$ cat src/rtl/if_id_pipe_reg_pkg.sv
// rtl/if_id_pipe_reg_pkg.sv - default widths, field offsets and state encoding for the IF/ID register
package cpu_pipe_pkg;

    localparam int DEFAULT_INSTR_W = 32;
    localparam int DEFAULT_PC_W    = 32;
    localparam int DEFAULT_OP_W    = 4;
    localparam int DEFAULT_REG_W   = 6;
    localparam int NOP_OP          = 0;

    localparam int OP_LSB = DEFAULT_INSTR_W - DEFAULT_OP_W;
    localparam int RD_LSB = OP_LSB - DEFAULT_REG_W;
    localparam int RS_LSB = RD_LSB - DEFAULT_REG_W;
    localparam int RT_LSB = RS_LSB - DEFAULT_REG_W;

    typedef enum logic [1:0] {
        EMPTY = 2'd0,
        ONE   = 2'd1,
        TWO   = 2'd2
    } ifid_state_t;

    // idx 0 = opcode, 1 = rd, 2 = rs, 3 = rt; fields packed MSB-first from the top of width
    function automatic int field_lsb(input int width, input int op_w, input int reg_w, input int idx);
        if (idx == 0) return width - op_w;
        return width - op_w - idx * reg_w;
    endfunction

endpackage

$ cat src/rtl/if_id_pipe_reg_if.sv
// rtl/if_id_pipe_reg_if.sv - fetch-side and decode-side handshake bundle of the IF/ID register
interface if_id_pipe_reg_if
    import cpu_pipe_pkg::*;
#(
    parameter int INSTR_W = DEFAULT_INSTR_W,
    parameter int PC_W    = DEFAULT_PC_W,
    parameter int OP_W    = DEFAULT_OP_W,
    parameter int REG_W   = DEFAULT_REG_W
);

    logic               in_valid;
    logic               in_ready;
    logic [INSTR_W-1:0] instr;
    logic [PC_W-1:0]    pc_if;
    logic               flush;
    logic               out_valid;
    logic               out_ready;
    logic [OP_W-1:0]    opcode;
    logic [REG_W-1:0]   rd;
    logic [REG_W-1:0]   rs;
    logic [REG_W-1:0]   rt;
    logic [INSTR_W-1:0] instr_id;
    logic [PC_W-1:0]    pc_id;

    modport master (
        output in_valid, instr, pc_if, flush, out_ready,
        input  in_ready, out_valid, opcode, rd, rs, rt, instr_id, pc_id
    );

    modport slave (
        input  in_valid, instr, pc_if, flush, out_ready,
        output in_ready, out_valid, opcode, rd, rs, rt, instr_id, pc_id
    );

endinterface

$ cat src/rtl/if_id_pipe_reg_instr_field_split.sv
// rtl/if_id_pipe_reg_instr_field_split.sv - splits the held instruction into opcode/rd/rs/rt with bubble masking
module instr_field_split
    import cpu_pipe_pkg::*;
#(
    parameter int OP_W   = DEFAULT_OP_W,
    parameter int REG_W  = DEFAULT_REG_W,
    parameter int NOP_OP = cpu_pipe_pkg::NOP_OP
) (
    input  logic [OP_W+3*REG_W-1:0] fields_i,
    input  logic                    valid_i,
    output logic [OP_W-1:0]         opcode_o,
    output logic [REG_W-1:0]        rd_o,
    output logic [REG_W-1:0]        rs_o,
    output logic [REG_W-1:0]        rt_o
);

    localparam int FIELDS_W = OP_W + 3 * REG_W;
    localparam int OP_L     = field_lsb(FIELDS_W, OP_W, REG_W, 0);
    localparam int RD_L     = field_lsb(FIELDS_W, OP_W, REG_W, 1);
    localparam int RS_L     = field_lsb(FIELDS_W, OP_W, REG_W, 2);
    localparam int RT_L     = field_lsb(FIELDS_W, OP_W, REG_W, 3);

    always_comb begin
        opcode_o = OP_W'(NOP_OP);
        rd_o     = '0;
        rs_o     = '0;
        rt_o     = '0;
        if (valid_i) begin
            opcode_o = fields_i[OP_L +: OP_W];
            rd_o     = fields_i[RD_L +: REG_W];
            rs_o     = fields_i[RS_L +: REG_W];
            rt_o     = fields_i[RT_L +: REG_W];
        end
    end

endmodule

$ cat src/rtl/if_id_pipe_reg.sv
// rtl/if_id_pipe_reg.sv - IF/ID pipeline register with 2-entry skid buffer; IFID_PERF_CNT_EN adds stall/flush counters
module if_id_pipe_reg
    import cpu_pipe_pkg::*;
#(
    parameter int INSTR_W = DEFAULT_INSTR_W,
    parameter int PC_W    = DEFAULT_PC_W,
    parameter int OP_W    = DEFAULT_OP_W,
    parameter int REG_W   = DEFAULT_REG_W,
    parameter int NOP_OP  = cpu_pipe_pkg::NOP_OP
) (
    input  logic           clock,
    input  logic           reset,
    if_id_pipe_reg_if.slave bus
`ifdef IFID_PERF_CNT_EN
    ,
    output logic [31:0]    stall_cnt,
    output logic [15:0]    flush_cnt
`endif
);

    localparam int FIELDS_W = OP_W + 3 * REG_W;

    if (FIELDS_W > INSTR_W) begin : g_width_check
        $fatal(1, "if_id_pipe_reg: OP_W + 3*REG_W exceeds INSTR_W");
    end

    ifid_state_t        state_q, state_d;
    logic               in_ready_q, in_ready_d;
    logic [INSTR_W-1:0] main_instr_q, main_instr_d;
    logic [PC_W-1:0]    main_pc_q, main_pc_d;
    logic [INSTR_W-1:0] skid_instr_q, skid_instr_d;
    logic [PC_W-1:0]    skid_pc_q, skid_pc_d;

    logic in_fire;
    logic out_fire;
    logic out_valid;

    assign out_valid = (state_q != EMPTY);
    assign in_fire   = bus.in_valid & in_ready_q;
    assign out_fire  = out_valid & bus.out_ready;

    always_comb begin
        state_d      = state_q;
        main_instr_d = main_instr_q;
        main_pc_d    = main_pc_q;
        skid_instr_d = skid_instr_q;
        skid_pc_d    = skid_pc_q;
        if (bus.flush) begin
            // redirect wins over everything; the flush-cycle offer is dropped
            state_d = EMPTY;
        end else begin
            unique case (state_q)
                EMPTY: begin
                    if (in_fire) begin
                        state_d      = ONE;
                        main_instr_d = bus.instr;
                        main_pc_d    = bus.pc_if;
                    end
                end
                ONE: begin
                    if (in_fire && out_fire) begin
                        main_instr_d = bus.instr;
                        main_pc_d    = bus.pc_if;
                    end else if (in_fire) begin
                        state_d      = TWO;
                        skid_instr_d = bus.instr;
                        skid_pc_d    = bus.pc_if;
                    end else if (out_fire) begin
                        state_d = EMPTY;
                    end
                end
                TWO: begin
                    if (out_fire) begin
                        state_d      = ONE;
                        main_instr_d = skid_instr_q;
                        main_pc_d    = skid_pc_q;
                    end
                end
                default: state_d = EMPTY;
            endcase
        end
        in_ready_d = (state_d != TWO);
    end

    always_ff @(posedge clock or posedge reset) begin
        if (reset) begin
            state_q      <= EMPTY;
            in_ready_q   <= 1'b1;
            main_instr_q <= '0;
            main_pc_q    <= '0;
            skid_instr_q <= '0;
            skid_pc_q    <= '0;
        end else begin
            state_q      <= state_d;
            in_ready_q   <= in_ready_d;
            main_instr_q <= main_instr_d;
            main_pc_q    <= main_pc_d;
            skid_instr_q <= skid_instr_d;
            skid_pc_q    <= skid_pc_d;
        end
    end

    assign bus.in_ready  = in_ready_q;
    assign bus.out_valid = out_valid;
    assign bus.instr_id  = main_instr_q;
    assign bus.pc_id     = main_pc_q;

    instr_field_split #(
        .OP_W   (OP_W),
        .REG_W  (REG_W),
        .NOP_OP (NOP_OP)
    ) u_split (
        .fields_i (main_instr_q[INSTR_W-1 -: FIELDS_W]),
        .valid_i  (out_valid),
        .opcode_o (bus.opcode),
        .rd_o     (bus.rd),
        .rs_o     (bus.rs),
        .rt_o     (bus.rt)
    );

`ifdef IFID_PERF_CNT_EN
    logic [31:0] stall_cnt_q;
    logic [15:0] flush_cnt_q;

    always_ff @(posedge clock or posedge reset) begin
        if (reset) begin
            stall_cnt_q <= '0;
            flush_cnt_q <= '0;
        end else begin
            if (out_valid && !bus.out_ready && (stall_cnt_q != '1))
                stall_cnt_q <= stall_cnt_q + 32'd1;
            if (bus.flush && (state_q != EMPTY) && (flush_cnt_q != '1))
                flush_cnt_q <= flush_cnt_q + 16'd1;
        end
    end

    assign stall_cnt = stall_cnt_q;
    assign flush_cnt = flush_cnt_q;
`endif

endmodule

$ cat src/flat_wrapper.sv
// flat-port wrapper written by rule: the top's interface ports become plain ports
module if_id_pipe_reg_flat import cpu_pipe_pkg::*;
#(
    parameter int INSTR_W = DEFAULT_INSTR_W,
    parameter int PC_W    = DEFAULT_PC_W,
    parameter int OP_W    = DEFAULT_OP_W,
    parameter int REG_W   = DEFAULT_REG_W,
    parameter int NOP_OP  = cpu_pipe_pkg::NOP_OP
)
  (clock, reset, bus_in_valid, bus_instr, bus_pc_if, bus_flush, bus_out_ready, bus_in_ready, bus_out_valid, bus_opcode, bus_rd, bus_rs, bus_rt, bus_instr_id, bus_pc_id);
  if_id_pipe_reg_if #(.INSTR_W(INSTR_W), .PC_W(PC_W), .OP_W(OP_W), .REG_W(REG_W)) bus_i ();
  input  logic clock;
  input  logic reset;
  input wire logic [$bits(bus_i.in_valid)-1:0] bus_in_valid;
  input wire logic [$bits(bus_i.instr)-1:0] bus_instr;
  input wire logic [$bits(bus_i.pc_if)-1:0] bus_pc_if;
  input wire logic [$bits(bus_i.flush)-1:0] bus_flush;
  input wire logic [$bits(bus_i.out_ready)-1:0] bus_out_ready;
  output wire logic [$bits(bus_i.in_ready)-1:0] bus_in_ready;
  output wire logic [$bits(bus_i.out_valid)-1:0] bus_out_valid;
  output wire logic [$bits(bus_i.opcode)-1:0] bus_opcode;
  output wire logic [$bits(bus_i.rd)-1:0] bus_rd;
  output wire logic [$bits(bus_i.rs)-1:0] bus_rs;
  output wire logic [$bits(bus_i.rt)-1:0] bus_rt;
  output wire logic [$bits(bus_i.instr_id)-1:0] bus_instr_id;
  output wire logic [$bits(bus_i.pc_id)-1:0] bus_pc_id;
  assign bus_i.in_valid = bus_in_valid;
  assign bus_i.instr = bus_instr;
  assign bus_i.pc_if = bus_pc_if;
  assign bus_i.flush = bus_flush;
  assign bus_i.out_ready = bus_out_ready;
  assign bus_in_ready = bus_i.in_ready;
  assign bus_out_valid = bus_i.out_valid;
  assign bus_opcode = bus_i.opcode;
  assign bus_rd = bus_i.rd;
  assign bus_rs = bus_i.rs;
  assign bus_rt = bus_i.rt;
  assign bus_instr_id = bus_i.instr_id;
  assign bus_pc_id = bus_i.pc_id;
  if_id_pipe_reg #(.INSTR_W(INSTR_W), .PC_W(PC_W), .OP_W(OP_W), .REG_W(REG_W), .NOP_OP(NOP_OP)) u_core (.clock(clock), .reset(reset), .bus(bus_i));
endmodule
$ cat config.mk
export PLATFORM = ihp-sg13g2
export DESIGN_NAME = if_id_pipe_reg_flat
export DESIGN_NICKNAME = d
export VERILOG_FILES = /design/src/rtl/if_id_pipe_reg_pkg.sv /design/src/rtl/if_id_pipe_reg_if.sv /design/src/rtl/if_id_pipe_reg_instr_field_split.sv /design/src/rtl/if_id_pipe_reg.sv /design/src/flat_wrapper.sv
export SDC_FILE = /design/constraint.sdc
export NUM_CORES = 1
export LEC_CHECK = 0
export BUFFER_PORTS_ARGS = -buffer_cell sg13g2_buf_2
export CAP_MARGIN = 20
export CORE_UTILIZATION = 25
export DETAILED_ROUTE_END_ITERATION = 16
export HOLD_SLACK_MARGIN = 0.1
export PLACE_DENSITY = 0.47
export SLEW_MARGIN = 20
export SYNTH_ARGS = -nofsm -noshare
export SYNTH_HDL_FRONTEND = slang
export SYNTH_HIERARCHICAL = 1
export SYNTH_SLANG_ARGS = --single-unit
$ cat constraint.sdc
create_clock -name clock -period 2.95 [get_ports clock]
set_clock_uncertainty 0.15 [all_clocks]
set_input_delay 0.295 -clock clock [delete_from_list [all_inputs] [get_ports clock]]
set_output_delay 0.295 -clock clock [all_outputs]
set_load 0.02 [all_outputs]
# --- After elaboration in Yosys (flattened, before gate mapping) ---
# Index checks and enable logic that the tools add are counted.
word_totals:
  register_bits: 131
  inputBits: 69
classes:
  n_eq_ne: 6
  mux: 19
  bitwise: 4
  n_reduce_logical: 6
op_table:
  columns: ["operator", "count"]
  rows:
  - ["$mux W32", 6]
  - ["$pmux W32 S3", 2]
  - ["$mux W6", 3]
  - ["$mux W2", 6]
  - ["$ne A2 B1 Y1 const B", 3]
  - ["$pmux W2 S3", 1]
  - ["$reduce_and A5 Y1", 1]
  - ["$mux W4", 1]
  - ["$reduce_and A4 Y1", 1]
  - ["$reduce_bool A3 Y1", 1]
  - ["$and A1 B1 Y1", 2]
  - ["$eq A2 B1 Y1 const B", 1]
  - ["$eq A2 B2 Y1 const B", 1]
  - ["$logic_not A2 Y1", 1]
  - ["$ne A2 B2 Y1 const B", 1]
  - ["$not A1 Y1", 2]
  - ["$reduce_bool A2 Y1", 1]
  - ["$logic_and A1 B1 Y1", 1]

# --- Longest topological paths before layout ---
# Gate-level depths: netlist of the first run.
depth:
  word_depth: 8
  mapped_depth: 6
  ltp_nobuf: 4

# --- Modules after synthesis ---
# Netlist of the first run, hierarchy kept.
modules_own_cells:
  columns: ["module", "n_inst", "cells_per_inst", "area_each_um2", "seq_area_each_um2"]
  rows:
  - ["if_id_pipe_reg", 1, 365, 10773.9, 6417.5]
  - ["instr_field_split", 1, 24, 246.8, 0.0]

# --- Worst setup path before layout of the first run ---
# OpenSTA, ideal clock, no wires.
synth_timing:
  path_type: "input-to-reg"
  start: "input port bus_in_valid"
  end: "register u_core.main_instr_q[10], in the netlist u_core/bus.instr_id[10]"
  setup_time_ps: 122
  arrival_time_ps: 944
  t_required_ps: 2678
  setup_slack_ps: 1734
  stages: 6
  n_path_buf: 2
  path_cell_list: "nor2b_2 -> a22oi_1 -> a21oi_2 -> buf_16 -> buf_16 -> mux2_1"
synth_between:
  elab_chain_len: 4
  word_cells_on_any_way: 5
  classes_between: "eq/ne: 2; bitwise: 1; reduce/logical: 2"
synth_lines:
  columns: ["element", "line_no", "rtl"]
  rows:
  - ["from (decl)", "flat_wrapper.sv:14", "input wire logic [$bits(bus_i.in_valid)-1:0] bus_in_valid;"]
  - ["$and A1 B1 Y1 (*)", "if_id_pipe_reg.sv:39", "assign in_fire = bus.in_valid & in_ready_q;"]
  - ["$logic_and A1 B1 Y1", "if_id_pipe_reg.sv:61", "if (in_fire && out_fire) begin"]
  - ["$ne A2 B1 Y1 (no source line)", null, null]
  - ["$reduce_and A5 Y1 (no source line) (*)", null, null]
  - ["to (signal assigned)", "if_id_pipe_reg.sv:96", "main_instr_q <= main_instr_d;"]
  - ["to (decl)", "if_id_pipe_reg.sv:29", "logic [INSTR_W-1:0] main_instr_q, main_instr_d;"]
# Mark *: on every way between the ends. The rest lies on a longest branch, timed or not.
# A chain may end at the register's enable or synchronous reset.

# --- Worst setup path after layout of the first run ---
layout_timing:
  start: "register u_core.state_q[0]"
  end: "output port bus_rd[3]"
layout_between:
  elab_chain_len: 2
layout_lines:
  columns: ["element", "line_no", "rtl"]
  rows:
  - ["from (decl)", "if_id_pipe_reg.sv:27", "ifid_state_t state_q, state_d;"]
  - ["from (signal assigned)", "if_id_pipe_reg.sv:94", "state_q <= state_d;"]
  - ["$reduce_bool A2 Y1", "if_id_pipe_reg.sv:38", "assign out_valid = (state_q != EMPTY);"]
  - ["$mux W6", "if_id_pipe_reg_instr_field_split.sv:28", "if (valid_i) begin"]
  - ["to (decl)", "flat_wrapper.sv:22", "output wire logic [$bits(bus_i.rd)-1:0] bus_rd;"]
# No other way between the ends.

==> results of run 1 <==
sequential cells by signal, indices dropped and copies added (netlist names):
register and flops:
u_core/state_q 2, u_core/skid_instr_q 32, u_core/skid_pc_q 32, u_core/bus.instr_id 32, u_core/bus.pc_id 32, u_core/bus.in_ready 1
worst reg2reg max path: stages (launching register included):
cell and delay, ns:
dfrbpq_1 0.22, nand2b_1 0.24, buf_1 0.25, buf_4 0.20, buf_1 0.23, mux2_1 0.21, mux2_1 0.11
where the power goes:
part	total [W]	switching (W)	internal, W
Combinational	0.000827	0.000353	0.000474
Sequential	0.00316	0.000165	0.00299
Clock	0.00226	0.000655	0.00161
per-layer routing:
| layer | vias up | GRT usage [%] |
|---|---|---|
| Metal1 | 2104 | - |
| Metal2 | 1907 | 11.48 |
| Metal3 | 21 | 9.350 |
| Metal4 | 0 | 0 |
| Metal5 | - | 0 |
per-stage QoR:
step / hold slack, ns / utilization (%)
global route: 0.1714 / 33.93
finish: 0.1631 / 33.93
CTS: 0.1675 / 33.93
floorplan: 0.1488 / -
detailed placement: 0.1585 / 27.92
global placement: 0.1585 / 27.92
logic make-up (layout without fill, tap and decap cells):
group           count (synthesis)  after routing  synth area share (%)
flops                         131            131                 58.23
simple gates                   34             34                 2.832
compound gates                  4              4                0.3948
buf+inv                        28            337                 6.865
mux                           192            192                 31.68
cells in the final DEF (no fill, tap or decap), types with 4 or more instances in the layout:
cell	Yosys	layout
and2_1	22	22
buf_1	0	52
buf_16	13	16
buf_2	6	159
buf_8	2	33
dfrbpq_1	131	131
dlygate4sd3_1	0	67
inv_1	4	7
mux2_1	188	188
mux2_2	4	4
worst paths after layout:
kind | start | to | slack [ns] | depth (start not counted)
hold / removal | u_core/bus.pc_id[8] | u_core/bus.pc_id[8] | 0.16 | 1
hold reg to reg | u_core/bus.pc_id[8] | u_core/bus.pc_id[8] | 0.16 | 1
setup / recovery | u_core/state_q[0] | bus_rd[3] | 1.02 | 6
min in group asynchronous | reset | u_core/skid_pc_q[3] | 0.20 | 2
setup reg to reg | u_core/state_q[0] | u_core/bus.pc_id[4] | 1.21 | 6
max in group asynchronous | reset | u_core/bus.instr_id[9] | 1.67 | 5
final cells by class:
type	count	area [um2]
clock buffers	49	1504
clock inverters	3	16.33
fillers	2745	28750
inverters	4	21.77
multi-input cells	230	3847
flip-flops and latches	131	6418
repair buffers	281	2957
==> summary.txt, run 1 <==
Synth
  – Syn nets: 458
  – Yosys top cell area share: 58.23%
  – Area leader, netlist: dfrbpq_1
  – Top post-synthesis cells by area: dfrbpq_1, mux2_1, buf_16
  – Most numerous cell in the Yosys netlist: mux2_1
  – Netlist cell types: 19
  – Main synth FF type: dfrbpq_1
  – Synth Register Bits: 131
  – Synth top cells by count: mux2_1, dfrbpq_1, and2_1, buf_16, buf_2
  – Seq/Total Area, Yosys: 58.23%
  – Syn_area_per_cell: 28.33 um2
  – Mapped Cells: 389
  – Yosys warns: 5
  – Synthesized cell area: 11,020 um2

Clocking
  – Hold-fix buffers, CTS: 67
  – CTS tree: built
  – Worst skew pair latency: 0.37 ns
  – CTS clock-pin slew for the worst setup and hold paths: 0.02 ns
  – # clock sinks: 131
  – Root Driver: buf_8
  – CTS max path bufs: 3
  – Setup bufs post-CTS: 0
  – CTS resizes: 0
  – Htree depth: 5
  – Num CTS Buffers: 49

Route
  – Total wire length: 22.70 mm
  – WL Metal4: 68 um
  – Routed len/inst: 32.53 um
  – ANT nets after route: 0
  – Via density: 5.777
  – Top routing layer in use: Metal4
  – Detailed Routing Iterations Pass 1: 4
  – Wire length on Metal3: 11.28 mm
  – Drt drc: 0
  – DR iter-0 viols: 107
  – Vias: 4,032
  – Metal2 wire length: 11.35 mm

Final layout
  – Post-route cell area: 14,760 um2
  – Layout area overhead: 33.96%
  – Final #Nets: 766
  – Final cell count without fillers: 698
  – Fraction of layout cells with a size suffix above 1: 31.23%
  – Antenna diode count: 0

Global routing
  – Vias in the first global route: 4,777
  – Antenna violations before repair: 0
  – Largest net degree at the start of global routing: 17
  – First-pass GRT wire length: 35.52 mm
  – All-Layer GR Usage: 5.167%
  – GR Overflow Total: 0

Timing
  – Slew headroom: 82.64%
  – Final min period: 1.929 ns
  – RSZ-0062 raised after global routing: false
  – Max-fanout violation count: 1
  – Slew Limit Fails: 0
  – Endpoints failing setup: 0
  – Final Cycle Share: 65.40%
  – Setup Total Neg Slack: 0 ns
  – PnR worst setup slack: 1.021 ns
  – Highest clock rate: 518.3 MHz
  – Final Hold Violating Endpoints: 0
  – Worst slew pin tran: 0.4352 ns

Placement
  – Worst slack at placement: 1.124 ns
  – Buffers on Ports: 156
  – Placement Cell Area: 12,150 um2
  – HPWL Detailed: 17.18 mm
  – Placed Instances: 579
  – GP Congestion: 0.5457

Critical path
  – Slowest CP cell: buf_1
  – Worst setup path class: reg -> out
  – Worst path max stage delay: 0.25 ns
  – Req. time, crit path: 2.51 ns
  – Worst path top cell family by delay: buffers and inverters
  – Most frequent CP cell: buf_1
  – CP arrival: 1.48 ns
  – Critical-path cell list: nor2_1 -> inv_1 -> buf_1 -> buf_1 -> and2_1 -> buf_2
  – Max FO, Critical Path: 8
  – CP endpoint kind: primary output
  – Critical path buffer and inverter count: 4
  – Crit start category: flip-flop

Die
  – Initial core utilization: 25.33%
  – # IOs: 157
  – FP Rows: 55
  – Total die area: 60,010 um2
  – Die H: 245.0 um
  – Chip width: 245.0 um
  – N_taps: 0
  – Area of the core: 43,510 um2

Power and ir drop
  – Power per cell area: 423.2 nW/um2
  – Lkg Pwr: 1926 nW
  – Total power draw: 0.006247 W
  – Max VDD drop: 2627 uV

Flow run
  – Max-Cap Viols: 0

Run status
  – Failing checks: max-fanout violations
  – Status: complete, but fails checks

Worst hold path
  – Hold Path Class: reg -> reg
(Power assumes the default switching activity.)
==> run 2: changes to the inputs <==
--- a/config.mk
+++ b/config.mk
@@ -10,7 +10,7 @@
 export CORE_UTILIZATION = 25
 export DETAILED_ROUTE_END_ITERATION = 16
 export HOLD_SLACK_MARGIN = 0.1
-export PLACE_DENSITY = 0.47
+export PLACE_DENSITY = 0.45
 export SLEW_MARGIN = 20
 export SYNTH_ARGS = -nofsm -noshare
 export SYNTH_HDL_FRONTEND = slang
==> constraint.sdc (replaced) <==
create_clock -name clock -period 1.95 [get_ports clock]
set_clock_uncertainty 0.15 [all_clocks]
set_input_delay 0.195 -clock clock [delete_from_list [all_inputs] [get_ports clock]]
set_output_delay 0.195 -clock clock [all_outputs]
set_load 0.02 [all_outputs]
==> summary.txt, run 2 (synthesis results as in run 1) <==
Clocking
  – CTS max path bufs: 3
  – Htree depth: 5
  – Worst skew pair latency: 0.37 ns
  – Num CTS Buffers: 49
  – CTS clock-pin slew for the worst setup and hold paths: 0.02 ns
  – CTS tree: built
  – # clock sinks: 131
  – Root Driver: buf_8

Timing
  – Final Hold Violating Endpoints: 0
  – Worst slew pin tran: 0.2765 ns
  – Final Cycle Share: 85.72%
  – RSZ-0062 raised after global routing: false
  – Slew headroom: 88.97%
  – Highest clock rate: 598.3 MHz
  – Final Hold Slack: 0.1624 ns
  – Slew Limit Fails: 0
  – Final min period: 1.672 ns
  – Setup Total Neg Slack: 0 ns
  – Endpoints failing setup: 0
  – Max-fanout violation count: 1

Placement
  – Placed Instances: 581
  – HPWL Detailed: 17.12 mm
  – Buffers on Ports: 156
  – Placement Cell Area: 12,210 um2
  – GP Congestion: 0.5333

Final layout
  – Register area: 6418 um2
  – Layout area overhead: 34.69%
  – Fillers: 2,737
  – Most common cell after layout, fill and taps aside: mux2_1
  – Fraction of layout cells with a size suffix above 1: 31.95%
  – Final #Nets: 769
  – Post-route cell area: 14,840 um2
  – Final cell count without fillers: 701
  – Commonest cells after routing, fill and taps aside: mux2_1, buf_2, dfrbpq_1, dlygate4sd3_1, buf_1
  – Multi-input logic area: 3847 um2
  – Antenna diode count: 0
  – Final core utilization: 34.12%

Die
  – # IOs: 157
  – Die H: 245.0 um
  – Initial core utilization: 25.33%
  – Chip width: 245.0 um
  – N_taps: 0
  – FP Rows: 55
  – Total die area: 60,010 um2
  – Area of the core: 43,510 um2

Route
  – Detailed Routing Iterations Pass 1: 4
  – DR iter-0 viols: 96
  – Drt drc: 0
  – ANT nets after route: 0
  – Via density: 5.616
  – Wire length on Metal3: 11.58 mm
  – Total wire length: 22.84 mm
  – WL Metal4: 20 um
  – Metal2 wire length: 11.24 mm
  – Routed len/inst: 32.58 um
  – Vias: 3,937

Critical path
  – CP arrival: 1.33 ns
  – R2r setup slk: 0.47 ns
  – Req. time, crit path: 1.60 ns
  – Worst setup path class: reg -> out
  – CP endpoint kind: primary output
  – Crit start category: flip-flop
  – Max FO, Critical Path: 8

Power and ir drop
  – Power per cell area: 638.2 nW/um2
  – Max VDD drop: 4400 uV
  – Lkg Pwr: 1923 nW

Global routing
  – Vias in the first global route: 4,698
  – All-Layer GR Usage: 5.158%
  – GR Overflow Total: 0
  – Largest net degree at the start of global routing: 17
  – Antenna violations before repair: 0
  – First-pass GRT wire length: 35.07 mm

Run status
  – Failing checks: max-fanout violations
  – Status: complete, but fails checks

Flow run
  – Max-Cap Viols: 0

Worst hold path
  – Hold Path Class: reg -> reg
run 2: critical path, stage by stage (launching register included):
cell and delay (ns):
dfrbpq_1 0.22, nor2_1 0.07, inv_1 0.07, buf_1 0.17
buf_1 0.20, and2_1 0.13, buf_2 0.10
run 2: final timing paths:
path                                startpoint                      end  cells past startpoint
min                        u_core/bus.pc_id[5]      u_core/bus.pc_id[5]                      1
max                          u_core/state_q[0]                bus_rd[0]                      6
max in group asynchronous                reset  u_core/skid_instr_q[29]                      6
min reg2reg                u_core/bus.pc_id[5]      u_core/bus.pc_id[5]                      1
min in group asynchronous                reset     u_core/bus.pc_id[24]                      4
max reg2reg                  u_core/state_q[0]     u_core/bus.pc_id[22]                      6
run 2: what timing repair did:
item | in CTS | in global routing
resized for setup | 0 | 0
hold buffers | 68 | 0
endpoints found under the hold margin | 132 | 0
setup buffers | 0 | 0
endpoints found under the setup margin | 0 | 0
run 2: routing by layer:
metal / global-route usage [%] / vias to the layer above / share of wire (%)
Metal3: 9.434 / 4 / 51
Metal1: - / 2113 / -
Metal2: 11.33 / 1820 / 49
Metal5: 0 / - / 0
Metal4: 0 / 0 / 0.088
run 2: per-stage QoR:
step,power (W),setup WS [ns]
after floorplan,0.005538,0.2514
after global placement,0.005978,0.4241
after detailed placement,0.005998,0.4104
after CTS,0.009575,0.1991
after global routing,0.009857,0.08746
final,0.009473,0.2785
run 2: cell type report:
| type | instances | area share [%] |
|---|---|---|
| clock inverter | 3 | 0.1100 |
| sequential | 131 | 43.23 |
| inverter | 4 | 0.1589 |
| timing repair buffer | 284 | 20.45 |
| clock buffer | 49 | 10.13 |
| multi-input combinational | 230 | 25.91 |
run 2: power breakdown:
group / switching, W / total, W / internal [W]
Clock: 0.00101 / 0.00344 / 0.00243
Sequential: 0.000245 / 0.00477 / 0.00452
Combinational: 0.000531 / 0.00126 / 0.000728
==> run 3: changes to the inputs <==
--- a/config.mk
+++ b/config.mk
@@ -5,12 +5,12 @@
 export SDC_FILE = /design/constraint.sdc
 export NUM_CORES = 1
 export LEC_CHECK = 0
-export BUFFER_PORTS_ARGS = -buffer_cell sg13g2_buf_2
 export CAP_MARGIN = 20
 export CORE_UTILIZATION = 25
 export DETAILED_ROUTE_END_ITERATION = 16
+export DONT_BUFFER_PORTS = 1
 export HOLD_SLACK_MARGIN = 0.1
-export PLACE_DENSITY = 0.45
+export PLACE_DENSITY = 0.41
 export SLEW_MARGIN = 20
 export SYNTH_ARGS = -nofsm -noshare
 export SYNTH_HDL_FRONTEND = slang
==> summary.txt, run 3 (synthesis results as in run 1) <==
Power and ir drop
  – Logic pwr share: 8.5%
  – Lkg Pwr: 1995 nW
  – Sequential power share: 54.0%
  – Switch share: 18.76%
  – Max VDD drop: 6304 uV
  – Pint: 0.007484 W
  – Clk network pwr share: 37.4%
  – Power per cell area: 682.2 nW/um2
  – NetSw: 0.001729 W

Final layout
  – Final #Nets: 621
  – Antenna diode count: 0
  – Layout area overhead: 22.56%
  – Final cell count without fillers: 553
  – Fillers: 2,750
  – Most common cell after layout, fill and taps aside: mux2_1
  – Commonest cells after routing, fill and taps aside: mux2_1, dfrbpq_1, dlygate4sd3_1, buf_1, buf_8
  – Fraction of layout cells with a size suffix above 1: 13.38%

Placement
  – HPWL Detailed: 16.32 mm
  – Placed Instances: 431
  – GP Congestion: 0.5292
  – Worst slack at placement: 0.5205 ns
  – Buffers on Ports: 0

Route
  – DR iter-0 viols: 111
  – Detailed Routing Iterations Pass 1: 4
  – Drt drc: 0
  – Routed len/inst: 39.54 um
  – ANT nets after route: 0
  – Vias: 3,460
  – Total wire length: 21.86 mm
  – Via density: 6.257

Global routing
  – Antenna violations before repair: 0
  – GR Overflow Total: 0
  – Largest net degree at the start of global routing: 17
  – All-Layer GR Usage: 4.925%
  – First-pass GRT wire length: 32.77 mm
  – Vias in the first global route: 4,035

Critical path
  – CP arrival: 1.27 ns
  – Req. time, crit path: 1.60 ns
  – Max FO, Critical Path: 6
  – CP endpoint kind: primary output
  – Worst setup path class: reg -> out
  – Crit start category: flip-flop

Worst hold path
  – Hold Path Class: in -> reg

Timing
  – Worst slew pin tran: 0.3444 ns
  – Setup Total Neg Slack: 0 ns
  – Slew headroom: 86.26%
  – PnR worst setup slack: 0.3353 ns
  – Final min period: 1.615 ns
  – Slew Limit Fails: 0
  – Final Hold Violating Endpoints: 0
  – RSZ-0062 raised after global routing: false
  – Max-fanout violation count: 1
  – Endpoints failing setup: 0
  – Highest clock rate: 619.3 MHz
  – Final Cycle Share: 82.81%

Die
  – FP Rows: 55
  – Area of the core: 43,510 um2
  – N_taps: 0
  – Chip width: 245.0 um
  – # IOs: 157
  – Total die area: 60,010 um2
  – Die H: 245.0 um
  – Initial core utilization: 25.33%

Clocking
  – CTS max path bufs: 3
  – Htree depth: 5
  – CTS resizes: 0
  – # clock sinks: 131
  – Worst skew pair latency: 0.36 ns
  – Setup bufs post-CTS: 0
  – CTS clock-pin slew for the worst setup and hold paths: 0.03 ns
  – Num CTS Buffers: 49
  – CTS tree: built
  – Root Driver: buf_8

Run status
  – Failing checks: max-fanout violations
  – Status: complete, but fails checks

Flow run
  – Max-Cap Viols: 0
==> run 3: cell types whose count changed in the layout (fill, tap and decap cells not counted), sizes merged <==
| cell | change |
|---|---|
| buf | -150 |
| dlygate4sd3 | +2 |
==> run 3: stage by stage <==
| step | cell area (um2) | utilization, % | total power, W | hold slack [ns] |
|---|---|---|---|---|
| detailed placement | 10840 | 24.92 | 0.005711 | 0.1100 |
| global route | 13510 | 31.04 | 0.009579 | 0.1555 |
| finish | 13510 | 31.04 | 0.009215 | 0.1287 |
| floorplan | 11020 | - | 0.005538 | 0.09772 |
| CTS | 13510 | 31.04 | 0.009325 | 0.1069 |
| global placement | 10840 | 24.90 | 0.005696 | 0.1136 |
==> run 3: power by group through the flow <==
stage               clock (W)  combinational (W)  sequential [W]
finish                0.00345           0.000787         0.00498
global route          0.00367           0.000861         0.00505
CTS                   0.00352           0.000800         0.00500
detailed placement          0           0.000691         0.00502
global placement            0           0.000678         0.00502
floorplan                   0           0.000644         0.00489
==> run 3: worst paths after layout <==
kind	depth (start not counted)	end	slack [ns]	startpoint
max reg2reg	4	u_core/skid_instr_q[11]	0.52	u_core/bus.in_ready
min	4	u_core/bus.pc_id[10]	0.13	bus_out_ready
max in group asynchronous	5	u_core/bus.instr_id[30]	0.74	reset
min in group asynchronous	2	u_core/skid_pc_q[17]	0.31	reset
min reg2reg	1	u_core/skid_instr_q[0]	0.16	u_core/skid_instr_q[0]
max	4	bus_rd[3]	0.34	u_core/state_q[0]
==> run 3: area by class of cell <==
cell class                      instances  area (um2)  share of cell area (%)
Clock buffer                           49        1504                   11.14
Multi-Input combinational cell        230        3847                   28.48
Sequential cell                       131        6418                   47.51
Inverter                                4       23.59                  0.1746
Clock inverter                          3       16.33                  0.1209
Timing Repair Buffer                  136        1698                   12.57
==> run 3: per-layer routing <==
layer	vias up	routed length [um]	global-route usage (%)	share of wire [%]
Metal1	1812	-	-	-
Metal5	-	0	0	0
Metal4	0	23	0	0.11
Metal2	1638	11040	11.23	50
Metal3	10	10800	8.689	49
==> run 3: what timing repair did <==
| item | 4_1_cts | 5_1_grt |
|---|---|---|
| endpoints found under the setup margin | 0 | 0 |
| hold buffers | 70 | 0 |
| endpoints found under the hold margin | 132 | 0 |
==> run 3: worst max-delay path, stage by stage, from the launching register on <==
cell and delay, ns:
dfrbpq_1 0.23, nor2_1 0.07, inv_1 0.18, buf_1 0.24
and2_1 0.19
